Note: the PDK is modified. The flow below ran on IHP SG13G2 with a modified .lib file, in which the cells' delays, pin capacitances and power were randomly rescaled. The results are therefore not those of the original IHP SG13G2. The other PDK files (.lef, .gds, wire RC) are unchanged.

File: config.mk
export PLATFORM = ihp-sg13g2
export DESIGN_NAME = uart_cmd_ctrl
export DESIGN_NICKNAME = d
export VERILOG_FILES = /design/src/rtl/uart_cmd_ctrl.sv
export SDC_FILE = /design/constraint.sdc
export NUM_CORES = 1
export LEC_CHECK = 0
export BUFFER_PORTS_ARGS = -buffer_cell sg13g2_buf_2
export CAP_MARGIN = 10
export CORE_ASPECT_RATIO = 0.7
export CORE_MARGIN = 35
export CORE_UTILIZATION = 35
export DETAILED_ROUTE_END_ITERATION = 8
export GPL_TIMING_DRIVEN = 1
export LIB_FILES = /design/modified/sg13g2_stdcell_typ_1p20V_25C.lib
export MAX_ROUTING_LAYER = Metal4
export PLACE_DENSITY = 0.62
export SYNTH_ARGS = -nofsm -noshare
export SYNTH_HDL_FRONTEND = slang
export SYNTH_SLANG_ARGS = --single-unit
File: constraint.sdc
create_clock -name clk -period 2.5 [get_ports clk]
set_input_delay 0.25 -clock clk [delete_from_list [all_inputs] [get_ports clk]]
set_output_delay 0.25 -clock clk [all_outputs]
set_load 0.05 [all_outputs]
File: src/rtl/uart_cmd_ctrl.sv
// uart_cmd_ctrl: byte-oriented command controller sitting behind a UART.
// Accepts 'W' addr data and 'R' addr frames. It updates or reads three
// 8-bit registers, or the error counter at address 3, and returns one
// response byte for each frame.
// Ports:
//   clk, rst             clock, asynchronous active-high reset
//   data_out, rxrdy      received byte and byte-available flag from the UART
//   parity_err,          per-byte receive error flags
//   framing_err
//   overflow             UART receive overflow (counted on its rising edge)
//   oen                  active-low read strobe to the UART
//   txrdy                UART transmitter ready
//   data_in, wen         response byte and active-low write strobe
//   led                  reg0[3:0]
//   err_cnt              saturating error counter
//   busy                 high whenever the FSM is not idle
module uart_cmd_ctrl #(
    parameter logic [23:0] TIMEOUT  = 24'd5000000,
    parameter logic [7:0]  ERR_BYTE = 8'h45,
    parameter logic [7:0]  ACK_BYTE = 8'h4B
) (
    input  logic       clk,
    input  logic       rst,
    input  logic [7:0] data_out,
    input  logic       rxrdy,
    input  logic       parity_err,
    input  logic       framing_err,
    input  logic       overflow,
    output logic       oen,
    input  logic       txrdy,
    output logic [7:0] data_in,
    output logic       wen,
    output logic [3:0] led,
    output logic [7:0] err_cnt,
    output logic       busy
);

    localparam logic [7:0] OP_W = 8'h57;
    localparam logic [7:0] OP_R = 8'h52;

    typedef enum logic [2:0] {IDLE, RX_WAIT, RX_REL, EXEC, TX_WAIT, TX_REL} state_e;

    state_e      state_q, state_d;
    logic [1:0]  idx_q, idx_d;
    logic [1:0]  last_q, last_d;
    logic [7:0]  opc_q, opc_d;
    logic [7:0]  addr_q, addr_d;
    logic [7:0]  wdat_q, wdat_d;
    logic        bad_q, bad_d;
    logic [23:0] tmo_q, tmo_d;
    logic [7:0]  resp_q, resp_d;
    logic [7:0]  reg0_q, reg0_d, reg1_q, reg1_d, reg2_q, reg2_d;
    logic [7:0]  err_cnt_q, err_cnt_d;
    logic        ovf_q;
    logic        oen_q, oen_d, wen_q, wen_d;
    logic [7:0]  data_in_q, data_in_d;
    logic        busy_q, busy_d;

    logic        fsm_err;
    logic        ovf_rise;
    logic        count_en;
    logic [1:0]  err_inc;
    logic [8:0]  err_sum;

    // State and datapath registers
    always_ff @(posedge clk or posedge rst) begin
        if (rst) begin
            state_q   <= IDLE;
            idx_q     <= 2'd0;
            last_q    <= 2'd0;
            opc_q     <= 8'h00;
            addr_q    <= 8'h00;
            wdat_q    <= 8'h00;
            bad_q     <= 1'b0;
            tmo_q     <= 24'd0;
            resp_q    <= 8'h00;
            reg0_q    <= 8'h00;
            reg1_q    <= 8'h00;
            reg2_q    <= 8'h00;
            err_cnt_q <= 8'h00;
            ovf_q     <= 1'b0;
            oen_q     <= 1'b1;
            wen_q     <= 1'b1;
            data_in_q <= 8'h00;
            busy_q    <= 1'b0;
        end else begin
            state_q   <= state_d;
            idx_q     <= idx_d;
            last_q    <= last_d;
            opc_q     <= opc_d;
            addr_q    <= addr_d;
            wdat_q    <= wdat_d;
            bad_q     <= bad_d;
            tmo_q     <= tmo_d;
            resp_q    <= resp_d;
            reg0_q    <= reg0_d;
            reg1_q    <= reg1_d;
            reg2_q    <= reg2_d;
            err_cnt_q <= err_cnt_d;
            ovf_q     <= overflow;
            oen_q     <= oen_d;
            wen_q     <= wen_d;
            data_in_q <= data_in_d;
            busy_q    <= busy_d;
        end
    end

    // Next-state, frame decode, execution and error counting
    always_comb begin
        state_d   = state_q;
        idx_d     = idx_q;
        last_d    = last_q;
        opc_d     = opc_q;
        addr_d    = addr_q;
        wdat_d    = wdat_q;
        bad_d     = bad_q;
        tmo_d     = tmo_q;
        resp_d    = resp_q;
        reg0_d    = reg0_q;
        reg1_d    = reg1_q;
        reg2_d    = reg2_q;
        oen_d     = 1'b1;
        wen_d     = 1'b1;
        data_in_d = data_in_q;
        fsm_err   = 1'b0;

        // Timeout only runs once the opcode has been captured
        count_en = (state_q == RX_REL) || ((state_q == RX_WAIT) && (idx_q != 2'd0));
        if (count_en) begin
            tmo_d = tmo_q + 24'd1;
        end

        case (state_q)
            IDLE: begin
                idx_d = 2'd0;
                bad_d = 1'b0;
                tmo_d = 24'd0;
                if (rxrdy) begin
                    state_d = RX_WAIT;
                end
            end
            RX_WAIT: begin
                if (rxrdy) begin
                    oen_d   = 1'b0;
                    tmo_d   = 24'd0;
                    state_d = RX_REL;
                    if (parity_err || framing_err) begin
                        bad_d = 1'b1;
                    end
                    case (idx_q)
                        2'd0: begin
                            opc_d = data_out;
                            if (data_out == OP_W) begin
                                last_d = 2'd2;
                            end else if (data_out == OP_R) begin
                                last_d = 2'd1;
                            end else begin
                                // Unknown opcode: skip the rest and report the error
                                last_d  = 2'd0;
                                bad_d   = 1'b1;
                                state_d = EXEC;
                            end
                        end
                        2'd1:    addr_d = data_out;
                        default: wdat_d = data_out;
                    endcase
                end else if (count_en && (tmo_q >= TIMEOUT)) begin
                    tmo_d   = 24'd0;
                    fsm_err = 1'b1;
                    state_d = IDLE;
                end
            end
            RX_REL: begin
                if (!rxrdy) begin
                    if (idx_q == last_q) begin
                        state_d = EXEC;
                    end else begin
                        idx_d   = idx_q + 2'd1;
                        state_d = RX_WAIT;
                    end
                end else if (tmo_q >= TIMEOUT) begin
                    tmo_d   = 24'd0;
                    fsm_err = 1'b1;
                    state_d = IDLE;
                end
            end
            EXEC: begin
                state_d = TX_WAIT;
                if (bad_q || (addr_q > 8'd3) || ((opc_q == OP_W) && (addr_q == 8'd3))) begin
                    resp_d  = ERR_BYTE;
                    fsm_err = 1'b1;
                end else if (opc_q == OP_W) begin
                    resp_d = ACK_BYTE;
                    case (addr_q[1:0])
                        2'd0:    reg0_d = wdat_q;
                        2'd1:    reg1_d = wdat_q;
                        default: reg2_d = wdat_q;
                    endcase
                end else begin
                    case (addr_q[1:0])
                        2'd0:    resp_d = reg0_q;
                        2'd1:    resp_d = reg1_q;
                        2'd2:    resp_d = reg2_q;
                        default: resp_d = err_cnt_q;
                    endcase
                end
            end
            TX_WAIT: begin
                if (txrdy) begin
                    wen_d     = 1'b0;
                    data_in_d = resp_q;
                    state_d   = TX_REL;
                end
            end
            TX_REL: begin
                if (!txrdy) begin
                    state_d = IDLE;
                end
            end
            default: state_d = IDLE;
        endcase

        // Frame errors and overflow edges can coincide; add both, saturating
        ovf_rise  = overflow && !ovf_q;
        err_inc   = 2'({1'b0, fsm_err}) + 2'({1'b0, ovf_rise});
        err_sum   = 9'({1'b0, err_cnt_q}) + 9'(err_inc);
        err_cnt_d = err_sum[8] ? 8'hFF : err_sum[7:0];

        busy_d = (state_d != IDLE);
    end

    assign oen     = oen_q;
    assign wen     = wen_q;
    assign data_in = data_in_q;
    assign led     = reg0_q[3:0];
    assign err_cnt = err_cnt_q;
    assign busy    = busy_q;

endmodule
File: ihp-sg13g2_excerpts/config.mk
# Some lines of ihp-sg13g2/config.mk
# The design's config.mk overrides what is set with ?=.
export DONT_USE_CELLS += \
sg13g2_lgcp_1 \
sg13g2_sighold \
sg13g2_slgcp_1 \
sg13g2_dfrbp_2
export IO_PLACER_V ?= Metal2
export IO_PLACER_H ?= Metal3
export CORE_MARGIN ?= 17.5
export PLACE_DENSITY ?= 0.65
export MIN_ROUTING_LAYER    ?= Metal2
export MAX_ROUTING_LAYER    ?= Metal5
File: ihp-sg13g2_excerpts/tech.lef
# Some lines of ihp-sg13g2/lef/sg13g2_tech.lef
LAYER Metal2
  TYPE ROUTING ;
  DIRECTION VERTICAL ;
  PITCH 0.48 ;
  WIDTH 0.20 ;
END Metal2
LAYER Metal3
  TYPE ROUTING ;
  DIRECTION HORIZONTAL ;
  PITCH 0.42 ;
  WIDTH 0.20 ;
END Metal3
LAYER Metal4
  TYPE ROUTING ;
  DIRECTION VERTICAL ;
  PITCH 0.48 ;
  WIDTH 0.20 ;
END Metal4
LAYER Metal5
  TYPE ROUTING ;
  DIRECTION HORIZONTAL ;
  PITCH 0.42 ;
  WIDTH 0.20 ;
END Metal5
# Some lines of ihp-sg13g2/lef/sg13g2_stdcell.lef
SITE CoreSite
  CLASS CORE ;
  SIZE 0.48 BY 3.78 ;
END CoreSite
File: ihp-sg13g2_excerpts/setRC.tcl
# Some lines of ihp-sg13g2/setRC.tcl
# kohm/um and pF/um, for estimates until the routed wires are extracted.
set_layer_rc -layer Metal2 -resistance 2.53519E-03 -capacitance 1.69121E-04
set_layer_rc -layer Metal3 -resistance 1.54329E-03 -capacitance 1.82832E-04
set_layer_rc -layer Metal4 -resistance 6.31424E-04 -capacitance 1.66454E-04
set_layer_rc -layer Metal5 -resistance 6.84051E-04 -capacitance 8.57431E-05
set_wire_rc -signal -resistance 2.07259E-03 -capacitance 1.73072E-04
set_wire_rc -clock -resistance 2.48603E-03 -capacitance 1.44812E-04
File: ihp-sg13g2_excerpts/modified/cells.lib
/* modified .lib (not the original values) */
/* An excerpt, not the whole library; the values are the modified ones that the flow read. Cells:
   for some kinds of gate, the type with the most instances after synthesis of run 1. Some cells of
   the worst setup path after synthesis of run 1 are included. Some of that path's arcs have their
   delay table, with only the index points near the path's slews and loads. Where several tables fit
   an arc's edges, the slowest sets its delay; tables that set no delay on this path are left out.
   The other tables are samples, cut to their first index points. Everything else is left out. */
/* /design/modified/sg13g2_stdcell_typ_1p20V_25C.lib (modified) */
library (sg13g2_stdcell_typ_1p20V_25C) {
  delay_model : table_lookup;
  capacitive_load_unit (1,pf);
  leakage_power_unit : "1pW";
  time_unit : "1ns";
  voltage_unit : "1V";
  input_threshold_pct_fall : 50;
  input_threshold_pct_rise : 50;
  nom_voltage : 1.2;
  output_threshold_pct_fall : 50;
  output_threshold_pct_rise : 50;
  slew_lower_threshold_pct_fall : 20;
  slew_lower_threshold_pct_rise : 20;
  slew_upper_threshold_pct_fall : 80;
  slew_upper_threshold_pct_rise : 80;
  power_lut_template (POWER_7x7ds1) {
    variable_1 : input_transition_time;
    variable_2 : total_output_net_capacitance;
  }
  lu_table_template (TIMING_DELAY_7x7ds1) {
    variable_1 : input_net_transition;
    variable_2 : total_output_net_capacitance;
  }
  power_lut_template (passive_POWER_7x1ds1) {
    variable_1 : input_transition_time;
  }
  cell (sg13g2_a21oi_2) {
    area : 14.5152;
    pin (Y) {
      direction : "output";
      function : "!((A1*A2)+B1)";
      max_capacitance : 0.6;
      timing () {
        related_pin : "A2";
        timing_sense : negative_unate;
        timing_type : combinational;
        cell_fall (TIMING_DELAY_7x7ds1) {
          index_1 ("0.174, 0.3294");
          index_2 ("0.001, 0.0468");
          values ( \
            "0.0944339, 0.226262", \
            "0.121306, 0.284348" \
          );
        }
      }
    }
    pin (A1) {
      direction : "input";
      capacitance : 0.00691752;
    }
    pin (A2) {
      direction : "input";
      capacitance : 0.00723553;
    }
    pin (B1) {
      direction : "input";
      capacitance : 0.00671173;
    }
  }
  cell (sg13g2_a221oi_1) {
    area : 14.5152;
    pin (Y) {
      direction : "output";
      function : "!((A1*A2)+(B1*B2)+C1)";
      max_capacitance : 0.3;
      timing () {
        related_pin : "B2";
        timing_sense : negative_unate;
        timing_type : combinational;
        when : "(A1 * !A2 * B1 * !C1)";
        cell_rise (TIMING_DELAY_7x7ds1) {
          index_1 ("0.0186, 0.0966");
          index_2 ("0.001, 0.0234");
          values ( \
            "0.116996, 0.334521", \
            "0.148531, 0.367973" \
          );
        }
      }
    }
    pin (A1) {
      direction : "input";
      capacitance : 0.00353019;
    }
    pin (A2) {
      direction : "input";
      capacitance : 0.00357294;
    }
    pin (B1) {
      direction : "input";
      capacitance : 0.00348019;
    }
    pin (B2) {
      direction : "input";
      capacitance : 0.0035945;
    }
    pin (C1) {
      direction : "input";
      capacitance : 0.00339852;
    }
  }
  cell (sg13g2_a22oi_1) {
    area : 10.8486;
    cell_leakage_power : 106.926;
    pin (Y) {
      direction : "output";
      function : "!((A1*A2)+(B1*B2))";
      max_capacitance : 0.3;
    }
    pin (A1) {
      direction : "input";
      capacitance : 0.0036933;
    }
    pin (A2) {
      direction : "input";
      capacitance : 0.00368387;
    }
    pin (B1) {
      direction : "input";
      capacitance : 0.00361507;
    }
    pin (B2) {
      direction : "input";
      capacitance : 0.00358831;
    }
  }
  cell (sg13g2_and2_1) {
    area : 9.072;
    cell_leakage_power : 97.7031;
    pin (X) {
      direction : "output";
      function : "(A*B)";
      max_capacitance : 0.3;
      timing () {
        related_pin : "A";
        timing_sense : positive_unate;
        timing_type : combinational;
        cell_rise (TIMING_DELAY_7x7ds1) {
          index_1 ("0.0186, 0.0966");
          index_2 ("0.001, 0.0234");
          values ( \
            "0.0397785, 0.0810492", \
            "0.0590923, 0.100947" \
          );
        }
      }
    }
    pin (A) {
      direction : "input";
      capacitance : 0.00221203;
    }
    pin (B) {
      direction : "input";
      capacitance : 0.00220642;
    }
  }
  cell (sg13g2_buf_1) {
    area : 7.2576;
    cell_leakage_power : 98.1821;
    pin (X) {
      direction : "output";
      function : "A";
      max_capacitance : 0.3;
    }
    pin (A) {
      direction : "input";
      capacitance : 0.00181071;
    }
  }
  cell (sg13g2_buf_2) {
    area : 9.072;
    pin (X) {
      direction : "output";
      function : "A";
      max_capacitance : 0.6;
      timing () {
        related_pin : "A";
        timing_sense : positive_unate;
        timing_type : combinational;
        cell_fall (TIMING_DELAY_7x7ds1) {
          index_1 ("0.0186, 0.0966");
          index_2 ("0.001, 0.0468");
          values ( \
            "0.0531115, 0.106634", \
            "0.084676, 0.13933" \
          );
        }
      }
    }
    pin (A) {
      direction : "input";
      capacitance : 0.00209541;
    }
  }
  cell (sg13g2_dfrbpq_1) {
    area : 48.9888;
    cell_leakage_power : 270.573;
    pin (Q) {
      direction : "output";
      function : "IQ";
      max_capacitance : 0.3;
      timing () {
        related_pin : "CLK";
        timing_sense : non_unate;
        timing_type : rising_edge;
        cell_rise (TIMING_DELAY_7x7ds1) {
          index_1 ("0.0186, 0.0966");
          index_2 ("0.001, 0.0234");
          values ( \
            "0.0922241, 0.130718", \
            "0.114391, 0.153224" \
          );
        }
      }
    }
    pin (CLK) {
      direction : "input";
      capacitance : 0.00326822;
      internal_power () {
        rise_power (passive_POWER_7x1ds1) {
          index_1 ("0.0186, 0.0966, 0.174");
          values ( \
            "0.00806416, 0.00778216, 0.00780144" \
          );
        }
      }
    }
    pin (D) {
      direction : "input";
      capacitance : 0.00167515;
    }
    pin (RESET_B) {
      direction : "input";
      capacitance : 0.00600226;
    }
    ff (IQ,IQN) {
      clear : "RESET_B'";
      clocked_on : "CLK";
      next_state : "D";
    }
  }
  cell (sg13g2_inv_1) {
    area : 5.4432;
    cell_leakage_power : 34.6518;
    pin (Y) {
      direction : "output";
      function : "!(A)";
      max_capacitance : 0.3;
      timing () {
        related_pin : "A";
        timing_sense : negative_unate;
        timing_type : combinational;
        cell_rise (TIMING_DELAY_7x7ds1) {
          index_1 ("0.0186, 0.0966");
          index_2 ("0.001, 0.0234");
          values ( \
            "0.0121332, 0.0500892", \
            "0.0235017, 0.0751536" \
          );
        }
      }
    }
    pin (A) {
      direction : "input";
      capacitance : 0.00255203;
    }
  }
  cell (sg13g2_mux2_1) {
    area : 18.144;
    cell_leakage_power : 115.779;
    pin (X) {
      direction : "output";
      function : "(!S*A0)+(S*A1)";
      max_capacitance : 0.3;
      timing () {
        related_pin : "S";
        timing_sense : negative_unate;
        timing_type : combinational;
        when : "(A0 * !A1)";
        cell_fall (TIMING_DELAY_7x7ds1) {
          index_1 ("0.0966, 0.174");
          index_2 ("0.001, 0.0234");
          values ( \
            "0.184031, 0.254657", \
            "0.206795, 0.277294" \
          );
        }
      }
      internal_power () {
        related_pin : "S";
        rise_power (POWER_7x7ds1) {
          index_1 ("0.0186, 0.0966");
          index_2 ("0.001, 0.0234");
          values ( \
            "0.00962138, 0.0100248", \
            "0.00952456, 0.00990753" \
          );
        }
      }
    }
    pin (A0) {
      direction : "input";
      capacitance : 0.00258591;
    }
    pin (A1) {
      direction : "input";
      capacitance : 0.00268269;
    }
    pin (S) {
      direction : "input";
      capacitance : 0.00469679;
    }
  }
  cell (sg13g2_nand2_1) {
    area : 7.2576;
    cell_leakage_power : 56.0595;
    pin (Y) {
      direction : "output";
      function : "!(A*B)";
      max_capacitance : 0.3;
      timing () {
        related_pin : "A";
        timing_sense : negative_unate;
        timing_type : combinational;
        cell_rise (TIMING_DELAY_7x7ds1) {
          index_1 ("0.0186, 0.0966, 0.174");
          index_2 ("0.001, 0.0234, 0.039");
          values ( \
            "0.0224908, 0.0859917, 0.128795", \
            "0.0432685, 0.128218, 0.172548", \
            "0.0536375, 0.161675, 0.2113" \
          );
        }
      }
    }
    pin (A) {
      direction : "input";
      capacitance : 0.00300137;
    }
    pin (B) {
      direction : "input";
      capacitance : 0.00309724;
    }
  }
  cell (sg13g2_nor2_1) {
    area : 7.2576;
    cell_leakage_power : 75.4604;
    pin (Y) {
      direction : "output";
      function : "!(A+B)";
      max_capacitance : 0.3;
      timing () {
        related_pin : "A";
        timing_sense : negative_unate;
        timing_type : combinational;
        cell_rise (TIMING_DELAY_7x7ds1) {
          index_1 ("0.0186, 0.0966, 0.174");
          index_2 ("0.001, 0.0234, 0.039");
          values ( \
            "0.0302025, 0.1245, 0.189141", \
            "0.0472396, 0.146909, 0.211767", \
            "0.056497, 0.166461, 0.232147" \
          );
        }
      }
    }
    pin (A) {
      direction : "input";
      capacitance : 0.00273661;
    }
    pin (B) {
      direction : "input";
      capacitance : 0.00262715;
    }
  }
  cell (sg13g2_o21ai_1) {
    area : 9.072;
    cell_leakage_power : 62.0536;
    pin (Y) {
      direction : "output";
      function : "!((A1+A2)*B1)";
      max_capacitance : 0.3;
      timing () {
        related_pin : "A1";
        timing_sense : negative_unate;
        timing_type : combinational;
        cell_rise (TIMING_DELAY_7x7ds1) {
          index_1 ("0.0966, 0.174");
          index_2 ("0.001, 0.0234");
          values ( \
            "0.0762786, 0.204826", \
            "0.0911072, 0.227012" \
          );
        }
      }
    }
    pin (A1) {
      direction : "input";
      capacitance : 0.00310183;
    }
    pin (A2) {
      direction : "input";
      capacitance : 0.00307335;
    }
    pin (B1) {
      direction : "input";
      capacitance : 0.00295286;
    }
  }
  cell (sg13g2_or2_1) {
    area : 9.072;
    cell_leakage_power : 56.2985;
    pin (X) {
      direction : "output";
      function : "(A+B)";
      max_capacitance : 0.3;
    }
    pin (A) {
      direction : "input";
      capacitance : 0.00192563;
    }
    pin (B) {
      direction : "input";
      capacitance : 0.00179175;
    }
  }
  cell (sg13g2_or3_1) {
    area : 12.7008;
    pin (X) {
      direction : "output";
      function : "(A+B+C)";
      max_capacitance : 0.3;
      timing () {
        related_pin : "A";
        timing_sense : positive_unate;
        timing_type : combinational;
        cell_fall (TIMING_DELAY_7x7ds1) {
          index_1 ("0.0186, 0.0966");
          index_2 ("0.001, 0.0234, 0.039");
          values ( \
            "0.128976, 0.201672, 0.238409", \
            "0.155174, 0.22802, 0.265103" \
          );
        }
      }
    }
    pin (A) {
      direction : "input";
      capacitance : 0.0020235;
    }
    pin (B) {
      direction : "input";
      capacitance : 0.00197155;
    }
    pin (C) {
      direction : "input";
      capacitance : 0.0018744;
    }
  }
  cell (sg13g2_xnor2_1) {
    area : 14.5152;
    cell_leakage_power : 155.814;
    pin (Y) {
      direction : "output";
      function : "!(A^B)";
      max_capacitance : 0.3;
      timing () {
        related_pin : "A";
        timing_sense : non_unate;
        timing_type : combinational;
        cell_rise (TIMING_DELAY_7x7ds1) {
          index_1 ("0.0186, 0.0966");
          index_2 ("0.001, 0.0234");
          values ( \
            "0.0375333, 0.128626", \
            "0.0565371, 0.150822" \
          );
        }
      }
      internal_power () {
        related_pin : "B";
        rise_power (POWER_7x7ds1) {
          index_1 ("0.0186, 0.0966, 0.174");
          index_2 ("0.001, 0.0234");
          values ( \
            "0.00715919, 0.00712944", \
            "0.00685572, 0.00699761", \
            "0.00686075, 0.00701015" \
          );
        }
      }
    }
    pin (A) {
      direction : "input";
      capacitance : 0.00601532;
    }
    pin (B) {
      direction : "input";
      capacitance : 0.00544449;
    }
  }
}
# results with the modified .lib
Word-level counts from Yosys, hierarchy flattened
Index checks and enable logic that the tools add are counted.

cells by class
  reduce and logical (&&, ||, !) cells = 27
  bitwise operators = 3
  multiplexer cells = 43
  equal/unequal tests = 16
  $lt $le $gt $ge = 2
  add/sub/neg operators = 4

operators by type and width
  operator                                                                               number
  24-bit 2-to-1 mux                                                                      5
  24-bit one-hot mux with 3 select lines                                                 1
  24-bit by 1-bit adder with 24-bit output, second input constant                        1
  8-bit by 7-bit equality test with 1-bit output, second input constant                  3
  24-bit by 23-bit greater-or-equal comparator with 1-bit output, second input constant  1
  8-bit 2-to-1 mux                                                                       3
  8-bit one-hot mux with 3 select lines                                                  1
  3-bit 2-to-1 mux                                                                       7
  1-bit 2-to-1 mux                                                                       18
  3-bit one-hot mux with 6 select lines                                                  1
  3-bit AND reduction                                                                    4
  4-bit AND reduction                                                                    3
  8-bit by 2-bit adder with 9-bit output                                                 1
  8-bit by 2-bit equality test with 1-bit output, second input constant                  1
  8-bit by 2-bit greater-than comparator with 1-bit output, second input constant        1
  2-bit 2-to-1 mux                                                                       4
  3-bit by 2-bit equality test with 1-bit output, second input constant                  2
  3-bit equality test, second input constant                                             2
  2-bit != test, second input constant                                                   3
  2-bit nonzero test                                                                     3
  2-bit by 1-bit equality test with 1-bit output, second input constant                  2
  1-bit logical AND                                                                      4
  2-bit zero test                                                                        2
  1-bit logical OR                                                                       4
  other kinds (14)                                                                       18

word-level totals
  register bits after elaboration = 108
  bits of input ports = 15
  output and inout bits = 23
  word-level logic and storage cells = 113

Logic depth before layout (Yosys ltp)
Gate-level depths: netlist of run 1.

  depth in word-level cells = 10
  mapped depth = 9
  mapped depth without buffers = 6

Least setup slack after synthesis of run 1
No wires, ideal clock.

  path kind = input to register
  start = input port rxrdy
  end = register err_cnt_q[2] (netlist: err_cnt[2])
  required time = 2427 ps
  arrival = 1236 ps
  stages on the path = 6
  buffers on the path = 1
  slack = 1192 ps
  cells stage by stage = buf_2 or3_1 a221oi_1 a21oi_2 o21ai_1 mux2_1

on the way
  word-level cells in the longest chain between the ends = 5

ends and longest elaborated chain
  item                                        RTL line  RTL
  from (decl)                                 25        input logic rxrdy,
  1-bit 2-to-1 mux, on equally long branches  174, 143
  1-bit one-hot mux with 3 select lines *     133       case (state_q)
  1-bit by 1-bit adder with 2-bit output *    225       err_inc = 2'({1'b0, fsm_err}) + 2'({1'b0, ovf_rise});
  8-bit by 2-bit adder with 9-bit output *    226       err_sum = 9'({1'b0, err_cnt_q}) + 9'(err_inc);
  8-bit 2-to-1 mux *                          227       err_cnt_d = err_sum[8] ? 8'hFF : err_sum[7:0];
  via err_cnt_d[2]                            53        logic [7:0] err_cnt_q, err_cnt_d;
  to (signal assigned)                        99        err_cnt_q <= err_cnt_d;
  to (decl)                                   53

The timed path passes the listed nets; every way through them passes the cells marked *.
A chain may end at the register's enable or synchronous reset.

Final worst setup path of run 1
  start = register tmo_q[9]
  end = register tmo_q[11]

on the way
  word-level cells in the longest chain between the ends = 5

ends and longest elaborated chain
  item                                                                                                                               RTL line       RTL
  from (decl)                                                                                                                        50             logic [23:0] tmo_q, tmo_d;
  from (signal assigned)                                                                                                             94             tmo_q <= tmo_d;
  24-bit by 1-bit adder with 24-bit output / 24-bit by 23-bit greater-or-equal comparator with 1-bit output (equally long branches)  130, 167, 181
  24-bit 2-to-1 mux / 1-bit logical AND (equally long branches)                                                                      129, 167
  24-bit 2-to-1 mux, on equally long branches                                                                                        181, 167
  24-bit 2-to-1 mux, on equally long branches                                                                                        174, 143
  24-bit one-hot mux with 3 select lines *                                                                                           133
  via tmo_d[11]                                                                                                                      50

Marked as above.

Use of the excerpt's cells after synthesis of run 1
cells by type
  cell                           number  area (sq um)
  dfrbpq_1                       108     5290.8
  mux2_1                         60      1088.6
  nor2_1                         43      312.1
  buf_1                          41      297.6
  nand2_1                        32      232.2
  inv_1                          30      163.3
  o21ai_1                        25      226.8
  xnor2_1                        24      348.4
  and2_1                         17      154.2
  a22oi_1                        8       86.8
  a221oi_1                       7       101.6
  or2_1                          6       54.4
  buf_2                          5       45.4
  or3_1                          2       25.4
  a21oi_2                        1       14.5
  types not in the excerpt (16)  113     1364.4
  total                          522     9806.5

Slew, load and delay along the worst setup path after synthesis of run 1
No wires, ideal clock.

launch
  path kind = input to register
  arrival at the input port = 0.2500 ns

arc by arc
  cell      pins   edges       slew at the input (ns)  fanout  load (pF)  cell delay (ns)  arrival at the output (ns)
  buf_2     A->X   fall->fall  0.0000                  10      0.0251     0.0736           0.3236
  or3_1     A->X   fall->fall  0.0437                  1       0.0035     0.1456           0.4692
  a221oi_1  B2->Y  fall->rise  0.0348                  4       0.0174     0.2836           0.7527
  a21oi_2   A2->Y  rise->fall  0.3091                  5       0.0175     0.1750           0.9277
  o21ai_1   A1->Y  fall->rise  0.1129                  2       0.0082     0.1213           1.0490
  mux2_1    S->X   rise->fall  0.0980                  1       0.0017     0.1866           1.2356

at the end point
  arrival = 1.2356 ns
  required time = 2.4275 ns
  slack = 1.1918 ns

# results with the modified .lib
==> impl_metrics.env, run 1 <==
export IMPL_gp_congestion=0.589
export IMPL_drtIter0Drc=181
export IMPL_r2r_start="tmo_q[9]"
export IMPL_finalHoldViolations=0
export IMPL_antenna_found_initial=0
export IMPL_syn_instance_count=522
export IMPL_cp_endpoint="tmo_q[11]"
export IMPL_synthFlopType="dfrbpq_1"
export IMPL_wire_per_inst_um=31.1
export IMPL_critPathRequiredTime_ns=2.66
export IMPL_cp_max_fo=8
export IMPL_syn_area_per_cell_um2=18.8
export IMPL_synth_area_top_cells="dfrbpq_1, mux2_1, xnor2_1"
export IMPL_yosysTopAreaCell="dfrbpq_1"
export IMPL_core_um2=27200
export IMPL_synth_seq_cells=108
export IMPL_fmax_mhz=679
export IMPL_worstSetupPathType="flop to flop"
export IMPL_hold_buffers=0
export IMPL_fin_worst_skew_ns=0.00488
export IMPL_synthToLayoutAreaGrowth_pct=10.4
export IMPL_htree_levels=4
export IMPL_dp_hpwl_um=13700
export IMPL_num_io_pins=38
export IMPL_drt_pass1_iter_count=4
export IMPL_syn_area_um2=9810
export IMPL_synthTopCellsByCount="dfrbpq_1, mux2_1, nor2_1"
export IMPL_gr_total_overflow=0
export IMPL_cts_tree="built"
export IMPL_grt_pass1_wl_um=27800
export IMPL_postCtsResizedCells=0
export IMPL_taps=0
export IMPL_p_per_area_nw_per_um2=376
export IMPL_regArea_um2=5290
export IMPL_fin_nets=584
export IMPL_viasPerCell=6.67
export IMPL_layout_min_cycle_time_ns=1.47
export IMPL_synth_top_area_share_pct=54.0
export IMPL_crit_path_end_kind="flop"
export IMPL_yosys_cell_count_top_type="dfrbpq_1"
export IMPL_die_y_um=210
export IMPL_cts_setup_buffers=0
export IMPL_violations="fanout limit"
export IMPL_multi_input_area_um2=3950
export IMPL_grt_max_degree=17
export IMPL_hold_depth=1
export IMPL_die_w_um=270
export IMPL_grt_pass1_vias=4158
export IMPL_critPathArrivalTime_ns=1.63
export IMPL_place_inst=550
export IMPL_clockBufferDepth=2
export IMPL_regToRegSetupSlack_ns=1.03
export IMPL_syn_num_nets=537
export IMPL_synth_cell_type_count=31
export IMPL_num_vias=3811
export IMPL_slew_headroom_pct=80.2
export IMPL_post_place_ws_ns=1.02
export IMPL_die_area_um2=56700
export IMPL_path_clk_slew_ns=0.02
export IMPL_worstMarginPinSlew_ns=0.498
export IMPL_diodes=0
export IMPL_setup_viol=0
export IMPL_tns_ns=0
export IMPL_drv_fanout=1
export IMPL_clock_latency_ns=0.23
export IMPL_cts_inserted_buffers=17
export IMPL_drive_above_1_share_pct=10.5
export IMPL_reg2reg_depth=10
export IMPL_worst_ir_drop_vdd_mv=11.6
export IMPL_min_path_type="input port to flop"
export IMPL_numClockSinks=108
export IMPL_port_buffers=37
export IMPL_reg2reg_to="tmo_q[11]"
export IMPL_status="finished, violations left"
export IMPL_cts_root_buf="buf_8"
export IMPL_max_cap_violations=0
export IMPL_start_util_pct=36.1
export IMPL_yosysWarningCount=1
export IMPL_crit_start="tmo_q[9]"
export IMPL_fillers=1620
export IMPL_drc=0
export IMPL_slew_violations=0
export IMPL_finalCritPeriodShare_pct=58.9
export IMPL_p_leak_nw=899
export IMPL_timing_final_ws_setup_ns=1.03
export IMPL_grt_use_total_pct=5.78
export IMPL_ys_seq_area_share_pct=54.0
export IMPL_rsz0062_at_grt="false"
export IMPL_fin_cells=571
export IMPL_antenna_left=0
export IMPL_drt_total_wl_um=17800
export IMPL_start_kind="flop"
export IMPL_fp_row_count=36
==> cell type report <==
| cell class | count | share of cell area [%] |
|---|---|---|
| Sequential cell | 108 | 48.9 |
| Multi-Input combinational cell | 336 | 36.5 |
| Inverter | 30 | 1.51 |
| Clock buffer | 21 | 7.46 |
| Timing Repair Buffer | 76 | 5.71 |
==> flip-flops by register name, summed over array words and instances, names as in the netlist, 3 cells and up <==
signal   flops
reg0_q       8
reg1_q       8
data_in      8
err_cnt      8
tmo_q       24
wdat_q       8
resp_q       8
addr_q       8
opc_q        8
reg2_q       8
state_q      3
==> critical path, stage by stage, from the launching register on <==
cell and delay [ns]:
dfrbpq_1 0.15, and4_1 0.10, o21ai_1 0.04, nand4_1 0.05
buf_1 0.17, nand3_1 0.13, a21oi_1 0.23, buf_1 0.18
buf_1 0.14, buf_1 0.17, nor2_1 0.06
==> power breakdown <==
group | switching (mW) | total (mW) | internal, mW
Combinational | 0.540 | 0.820 | 0.279
Clock | 0.499 | 1.20 | 0.696
Sequential | 0.115 | 2.06 | 1.94
==> worst min path at each step <==
stage / startpoint / end / slack [ns]
global placement: resp_q[2] / resp_q[2] / 0.18
finish: overflow / ovf_q / 0.09
detailed placement: resp_q[0] / data_in[0] / 0.18
floorplan: resp_q[2] / resp_q[2] / 0.17
CTS: overflow / ovf_q / 0.08
global route: overflow / ovf_q / 0.07
==> cells by family after synthesis <==
logic type                synth area share [%]
muxes                                     13.4
buffers and inverters                     5.77
and+or+nand+nor                           17.2
AOI/OAI and AO/OA                         5.77
xor gates and xnor gates                  3.85
DFF                                       54.0
==> layout by cell type, fill, tap and decap left out, types with 17 or more instances in the layout <==
| master | n |
|---|---|
| and2_1 | 17 |
| xnor2_1 | 24 |
| buf_1 | 39 |
| dfrbpq_1 | 108 |
| o21ai_1 | 25 |
| mux2_1 | 60 |
| nand2_1 | 32 |
| buf_2 | 37 |
| nor3_1 | 19 |
| inv_1 | 30 |
| nor2_1 | 43 |
==> per-layer routing <==
layer	up-vias	GRT usage, %	routed length (µm)
Metal1	1966	-	-
Metal2	1783	8.81	8430
Metal3	62	7.99	9200
Metal4	0	0.0148	155
Metal5	-	-	0
==> through the flow <==
stage	hold slack (ns)	area, µm²	power, mW	util (%)
floorplan	0.170	9810	2.66	-
global placement	0.178	10000	2.87	36.9
detailed placement	0.180	10000	2.89	36.9
CTS	0.0769	10800	4.10	39.9
global route	0.0719	10800	4.25	39.9
finish	0.0945	10800	4.07	39.9
Note: power is estimated with default switching activity, not from simulation.
==> inputs of run 2 (changes only) <==
==> constraint.sdc (replaced) <==
create_clock -name clk -period 1.5 [get_ports clk]
set_input_delay 0.15 -clock clk [delete_from_list [all_inputs] [get_ports clk]]
set_output_delay 0.15 -clock clk [all_outputs]
set_load 0.05 [all_outputs]
# results with the modified .lib
==> run 2 against run 1 <==
The run still ends with fanout limit unresolved; core utilization increased by 0.33 points; sequential power grew 67%; critical path type unchanged; worst hold slack improved by 0.013 ns; total power rose by 66%; cell count rose by 1.9%; sequential share of layout area down 0.41 points; register-to-register slack lost 0.77 ns; highest routed layer unchanged; clock power is 64% higher; fmax rose by 18%.
==> impl_metrics.env, run 2 (synthesis gave the netlist of run 1 again) <==
export IMPL_setup_viol=0
export IMPL_max_cap_violations=0
export IMPL_taps=0
export IMPL_p_leak_nw=890
export IMPL_drive_above_1_share_pct=10.5
export IMPL_finalHoldViolations=0
export IMPL_drt_pass1_iter_count=4
export IMPL_worst_ir_drop_vdd_mv=7.39
export IMPL_slew_headroom_pct=84.6
export IMPL_synthToLayoutAreaGrowth_pct=11.4
export IMPL_drtIter0Drc=187
export IMPL_worstMarginPinSlew_ns=0.387
export IMPL_cp_top_family="simple AND/OR/NAND/NOR gates"
export IMPL_htree_levels=4
export IMPL_crit_path_end_kind="flop"
export IMPL_p_seq_share_pct=50.7
export IMPL_grt_pass1_vias=4075
export IMPL_dpl_instance_area_um2=10100
export IMPL_fillers=1648
export IMPL_cp_max_fo=8
export IMPL_drt_total_wl_um=17600
export IMPL_grt_pass1_wl_um=27200
export IMPL_route_metal4_wl_um=251
export IMPL_cts_inserted_buffers=17
export IMPL_antenna_left=0
export IMPL_drc=0
export IMPL_clock_latency_ns=0.23
export IMPL_drv_fanout=1
export IMPL_p_sw_share_pct=28.1
export IMPL_layout_min_cycle_time_ns=1.24
export IMPL_critPathArrivalTime_ns=1.40
export IMPL_diodes=0
export IMPL_p_int_mw=4.86
export IMPL_port_buffers=37
export IMPL_dp_hpwl_um=13800
export IMPL_numClockSinks=108
export IMPL_fin_util_pct=40.2
export IMPL_critical_path_slowest_cell="mux2_1"
export IMPL_core_um2=27200
export IMPL_cts_tree="built"
export IMPL_die_area_um2=56700
export IMPL_gr_total_overflow=0
export IMPL_path_clk_slew_ns=0.02
export IMPL_p_per_area_nw_per_um2=619
export IMPL_wl_metal2_um=8050
export IMPL_whs_ns=0.108
export IMPL_viasPerCell=6.45
export IMPL_regMostFlops="tmo_q"
export IMPL_num_io_pins=38
export IMPL_fin_worst_skew_ns=0.00299
export IMPL_route_metal3_wl_um=9250
export IMPL_layout_common_cells="dfrbpq_1, mux2_1, buf_1"
export IMPL_fmax_mhz=804
export IMPL_largest_reg_flops=24
export IMPL_slowest_delay_ns=0.19
export IMPL_p_comb_share_pct=20.1
export IMPL_start_util_pct=36.1
export IMPL_antenna_found_initial=0
export IMPL_worstSetupPathType="flop to flop"
export IMPL_die_w_um=270
export IMPL_cts_root_buf="buf_8"
export IMPL_power_switching_mw=1.90
export IMPL_tns_ns=0
export IMPL_power_frac_clock_pct=29.2
export IMPL_die_y_um=210
export IMPL_wire_per_inst_um=30.2
export IMPL_final_common_cell="dfrbpq_1"
export IMPL_fp_row_count=36
export IMPL_finalCritPeriodShare_pct=82.9
export IMPL_status="finished, violations left"
export IMPL_num_vias=3751
export IMPL_fin_area_um2=10900
export IMPL_grt_max_degree=17
export IMPL_min_path_type="input port to flop"
export IMPL_grt_use_total_pct=5.66
export IMPL_finalPower_mw=6.76
export IMPL_slew_violations=0
export IMPL_rsz0062_at_grt="false"
export IMPL_critPathBufInv=1
export IMPL_gp_congestion=0.600
export IMPL_start_kind="flop"
export IMPL_violations="fanout limit"
export IMPL_path_cells="nand2b_2 > or3_1 > a221oi_1 > buf_1 > nand3_1 > a21oi_1 > mux2_1"
export IMPL_clockBufferDepth=2
export IMPL_fin_nets=595
export IMPL_critPathRequiredTime_ns=1.66
[run 2: changes by cell type in the layout (fill, tap and decap cells not counted)]
cell / delta
buf_1: +9
buf_2: +1
dlygate4sd3_1: +1
[run 2: cell type report]
class / instances / area (µm²) / share of cell area (%)
sequential: 108 / 5290 / 48.4
multi-input combinational: 336 / 3950 / 36.2
timing repair buffer: 87 / 709 / 6.50
clock buffer: 21 / 807 / 7.39
inverter: 30 / 163 / 1.50
[run 2: path summary, 6_finish.rpt]
| path | cells past startpoint | slack (ns) | to | from |
|---|---|---|---|---|
| setup / recovery | 7 | 0.26 | err_cnt[4] | state_q[1] |
| min in group asynchronous | 3 | 0.27 | tmo_q[14] | rst |
| hold reg to reg | 2 | 0.18 | data_in[6] | data_in[6] |
| hold / removal | 3 | 0.11 | state_q[2] | txrdy |
| setup reg to reg | 7 | 0.26 | err_cnt[4] | state_q[1] |
| max in group asynchronous | 4 | 0.89 | opc_q[2] | rst |
[run 2: per-layer routing]
layer   share of wire [%]  GRT usage [%]  vias up
Metal1                  -              -     1988
Metal2                 46           8.27     1710
Metal3                 53           8.11       53
Metal4                1.4              0        0
Metal5                  0              -        -
[run 2: tightest hold or removal path, delay by kind of cell]
| family | cells | cell delay [ns] |
|---|---|---|
| buffers and inverters | 1 | 0.06 |
| AOI/OAI and AO/OA | 1 | 0.04 |
| and+or+nand+nor | 1 | 0.04 |
[run 2: per-stage QoR]
step,cells,worst slack (ns)
finish,582,0.256
global route,582,0.172
CTS,582,0.297
detailed placement,560,0.292
global placement,560,0.311
floorplan,522,0.0220
[run 2: repair_timing]
action / 4_1_cts / 5_1_grt
hold endpoints to repair: 1 / 0
setup buffers: 0 / 0
gates resized for setup: 0 / 0
hold buffers: 1 / 0
[run 2: power groups by stage]
stage / Clock (mW) / Sequential (mW) / Combinational [mW]
finish: 1.97 / 3.43 / 1.36
CTS: 2.01 / 3.43 / 1.38
global placement: 0 / 3.44 / 1.35
detailed placement: 0 / 3.45 / 1.37
global route: 2.11 / 3.46 / 1.51
floorplan: 0 / 3.57 / 0.874
==> inputs of run 3 (changes only) <==
--- a/config.mk
+++ b/config.mk
@@ -5,6 +5,7 @@
 export SDC_FILE = /design/constraint.sdc
 export NUM_CORES = 1
 export LEC_CHECK = 0
+export ABC_AREA = 1
 export BUFFER_PORTS_ARGS = -buffer_cell sg13g2_buf_2
 export CAP_MARGIN = 10
 export CORE_ASPECT_RATIO = 0.7
@@ -14,7 +15,7 @@
 export GPL_TIMING_DRIVEN = 1
 export LIB_FILES = /design/modified/sg13g2_stdcell_typ_1p20V_25C.lib
 export MAX_ROUTING_LAYER = Metal4
-export PLACE_DENSITY = 0.62
+export PLACE_DENSITY = 0.64
 export SYNTH_ARGS = -nofsm -noshare
 export SYNTH_HDL_FRONTEND = slang
 export SYNTH_SLANG_ARGS = --single-unit
==> constraint.sdc (replaced) <==
create_clock -name clk -period 1.1 [get_ports clk]
set_input_delay 0.11 -clock clk [delete_from_list [all_inputs] [get_ports clk]]
set_output_delay 0.11 -clock clk [all_outputs]
set_load 0.05 [all_outputs]
# results with the modified .lib
==> run 3 against run 2 <==
The flow finishes with violations (fanout limit, setup timing); clock skew grew 0.00059 ns; worst setup slack got worse by 0.39 ns; largest cell class unchanged; critical path type unchanged; highest routed layer unchanged; total power grew 52%; core utilization grew 5.6 points; largest power group unchanged; fmax is 0.62% higher.
==> impl_metrics.env, run 3 <==
export IMPL_status="finished, violations left"
export IMPL_violations="fanout limit, setup timing"
export IMPL_critPathArrivalTime_ns=1.39
export IMPL_layout_min_cycle_time_ns=1.24
export IMPL_antenna_found_initial=0
export IMPL_numClockSinks=108
export IMPL_rsz0062_at_grt="true"
export IMPL_fp_row_count=35
export IMPL_grt_pass1_wl_um=29700
export IMPL_die_w_um=266
export IMPL_start_kind="flop"
export IMPL_wl_metal2_um=9930
export IMPL_largest_reg_flops=24
export IMPL_gr_total_overflow=0
export IMPL_fin_cells=780
export IMPL_crit_path_end_kind="flop"
export IMPL_drive_above_1_share_pct=20.4
export IMPL_place_inst=722
export IMPL_synthTopCellsByCount="inv_1, dfrbpq_1, nor2_1"
export IMPL_hp_start="data_out[5]"
export IMPL_synth_area_top_cells="dfrbpq_1, nor2_1, inv_1"
export IMPL_fmax_mhz=809
export IMPL_drc=0
export IMPL_diodes=0
export IMPL_worstMarginPinSlew_ns=0.263
export IMPL_finalHoldViolations=0
export IMPL_drt_total_wl_um=18900
export IMPL_taps=0
export IMPL_r2r_start="state_q[1]"
export IMPL_whs_endpoint="wdat_q[5]"
export IMPL_cp_max_fo=3
export IMPL_die_area_um2=54900
export IMPL_yosysWarningCount=1
export IMPL_p_seq_share_pct=48.6
export IMPL_worst_ir_drop_vdd_mv=11.6
export IMPL_clock_latency_ns=0.23
export IMPL_slew_violations=0
export IMPL_num_vias=4385
export IMPL_worstSetupPathType="flop to flop"
export IMPL_final_common_cell="buf_1"
export IMPL_path_clk_slew_ns=0.02
export IMPL_min_path_type="input port to flop"
export IMPL_power_switching_mw=3.29
export IMPL_dpl_instance_area_um2=10400
export IMPL_maxUsedRoutingLayer="Metal4"
export IMPL_dp_hpwl_um=14400
export IMPL_cts_root_buf="buf_8"
export IMPL_drv_fanout=1
export IMPL_port_buffers=37
export IMPL_reg2reg_to="tmo_q[7]"
export IMPL_viasPerCell=5.62
export IMPL_power_frac_clock_pct=26.1
export IMPL_cts_tree="built"
export IMPL_grt_max_degree=17
export IMPL_grt_pass1_vias=4679
export IMPL_syn_instance_count=596
export IMPL_p_comb_share_pct=25.3
export IMPL_hold_depth=3
export IMPL_p_leak_nw=786
export IMPL_antenna_left=0
export IMPL_p_per_area_nw_per_um2=872
export IMPL_layout_common_cells="buf_1, inv_1, dfrbpq_1"
export IMPL_slew_headroom_pct=89.5
export IMPL_synth_top_area_share_pct=56.5
export IMPL_grt_use_total_pct=6.42
export IMPL_max_cap_violations=0
export IMPL_core_um2=25800
export IMPL_drtIter0Drc=155
export IMPL_synthToLayoutAreaGrowth_pct=26.2
export IMPL_fin_util_pct=45.8
export IMPL_regArea_um2=5300
export IMPL_synth_seq_cells=108
export IMPL_clockBufferDepth=2
export IMPL_htree_levels=4
export IMPL_wire_per_inst_um=24.3
export IMPL_critPathRequiredTime_ns=1.26
export IMPL_setup_viol=25
export IMPL_syn_area_per_cell_um2=15.7
export IMPL_fin_worst_skew_ns=0.00358
export IMPL_cts_inserted_buffers=17
export IMPL_finalCritPeriodShare_pct=112
export IMPL_gp_congestion=0.598
export IMPL_reg2reg_depth=19
export IMPL_synth_cell_type_count=27
export IMPL_die_y_um=207
export IMPL_fin_nets=793
export IMPL_multi_input_area_um2=3410
export IMPL_p_int_mw=7.02
export IMPL_regMostFlops="tmo_q"
export IMPL_route_metal4_wl_um=462
export IMPL_p_sw_share_pct=31.9
export IMPL_ys_seq_area_share_pct=56.5
export IMPL_drt_pass1_iter_count=5
export IMPL_route_metal3_wl_um=8550
export IMPL_timing_final_ws_setup_ns=-0.136
export IMPL_crit_start="state_q[1]"
export IMPL_syn_num_nets=611
export IMPL_yosysTopAreaCell="dfrbpq_1"
export IMPL_num_io_pins=38
export IMPL_fillers=1512
export IMPL_regToRegSetupSlack_ns=-0.14
export IMPL_start_util_pct=36.3
export IMPL_synthFlopType="dfrbpq_1"
export IMPL_syn_area_um2=9370
export IMPL_yosys_cell_count_top_type="inv_1"
export IMPL_fin_area_um2=11800
[run 3: changes by cell type in the layout (fill, tap and decap cells not counted), moves of 19 or more]
cell	change
a21oi_1	+49
buf_1	+75
buf_2	+19
inv_1	+86
mux2_1	-53
nand2_1	-22
nor2_1	+41
nor2b_1	+25
o21ai_1	-21
[run 3: worst max-delay path by stage]
stage,end,slack [ns],cells after the start
detailed placement,err_cnt[6],-0.15,24
global placement,err_cnt[6],-0.08,24
CTS,err_cnt[2],-0.16,23
finish,tmo_q[7],-0.14,19
floorplan,tmo_q[22],-0.08,15
global route,err_cnt[2],-0.29,21
[run 3: per-layer routing]
| layer | vias to the layer above | GRT usage, % |
|---|---|---|
| Metal5 | - | - |
| Metal3 | 89 | 7.78 |
| Metal1 | 2345 | - |
| Metal2 | 1951 | 11.1 |
| Metal4 | 0 | 0 |
[run 3: logic make-up after synthesis]
logic type             share of synthesized area (%)
AND/OR/NAND/NOR                                 21.4
multiplexers                                    1.36
buffers and inverters                           9.59
AO/OA/AOI/OAI                                   9.15
XOR/XNOR                                        2.01
flip-flops                                      56.5
[run 3: area by class of cell]
cell class / count / area share (%)
multi-input combinational: 336 / 28.8
timing repair buffer: 189 / 13.6
sequential: 108 / 44.8
inverter: 126 / 5.95
clock buffer: 21 / 6.83
[run 3: per-stage QoR]
step	total power [mW]	setup TNS [ns]	setup slack, ns	hold slack [ns]
after global placement	7.35	-0.553	-0.0805	0.179
after detailed placement	7.44	-1.30	-0.153	0.184
final	10.3	-2.32	-0.136	0.0493
after global routing	10.9	-5.52	-0.286	0.0392
after floorplan	6.52	-0.435	-0.0792	0.129
after CTS	10.3	-2.02	-0.160	0.0285
[run 3: power by group through the flow]
stage	clock network [mW]	registers, mW	logic, mW
finish	2.69	5.01	2.61
global route	2.88	5.07	2.92
CTS	2.75	4.99	2.52
detailed placement	0	5.02	2.42
global placement	0	5.00	2.35
floorplan	0	5.21	1.30
[run 3: worst max-delay path, stage by stage (launching register included)]
cell	delay, ns
dfrbpq_2	0.11
nor2_2	0.04
inv_2	0.02
nor2_2	0.04
a21oi_2	0.07
buf_2	0.08
nor4_2	0.09
inv_2	0.03
nor4_2	0.09
buf_1	0.09
buf_1	0.05
buf_1	0.05
buf_1	0.05
buf_2	0.06
buf_2	0.05
buf_2	0.05
buf_1	0.05
buf_2	0.06
nor2_1	0.02
nor3_1	0.06
[run 3: timing repair]
item	4_1_cts	5_1_grt
endpoints found under the hold margin	1	0
pin swaps	8	20
hold buffers	1	0
setup buffers	26	18
setup endpoints to repair	22	54
gates resized for setup	24	53
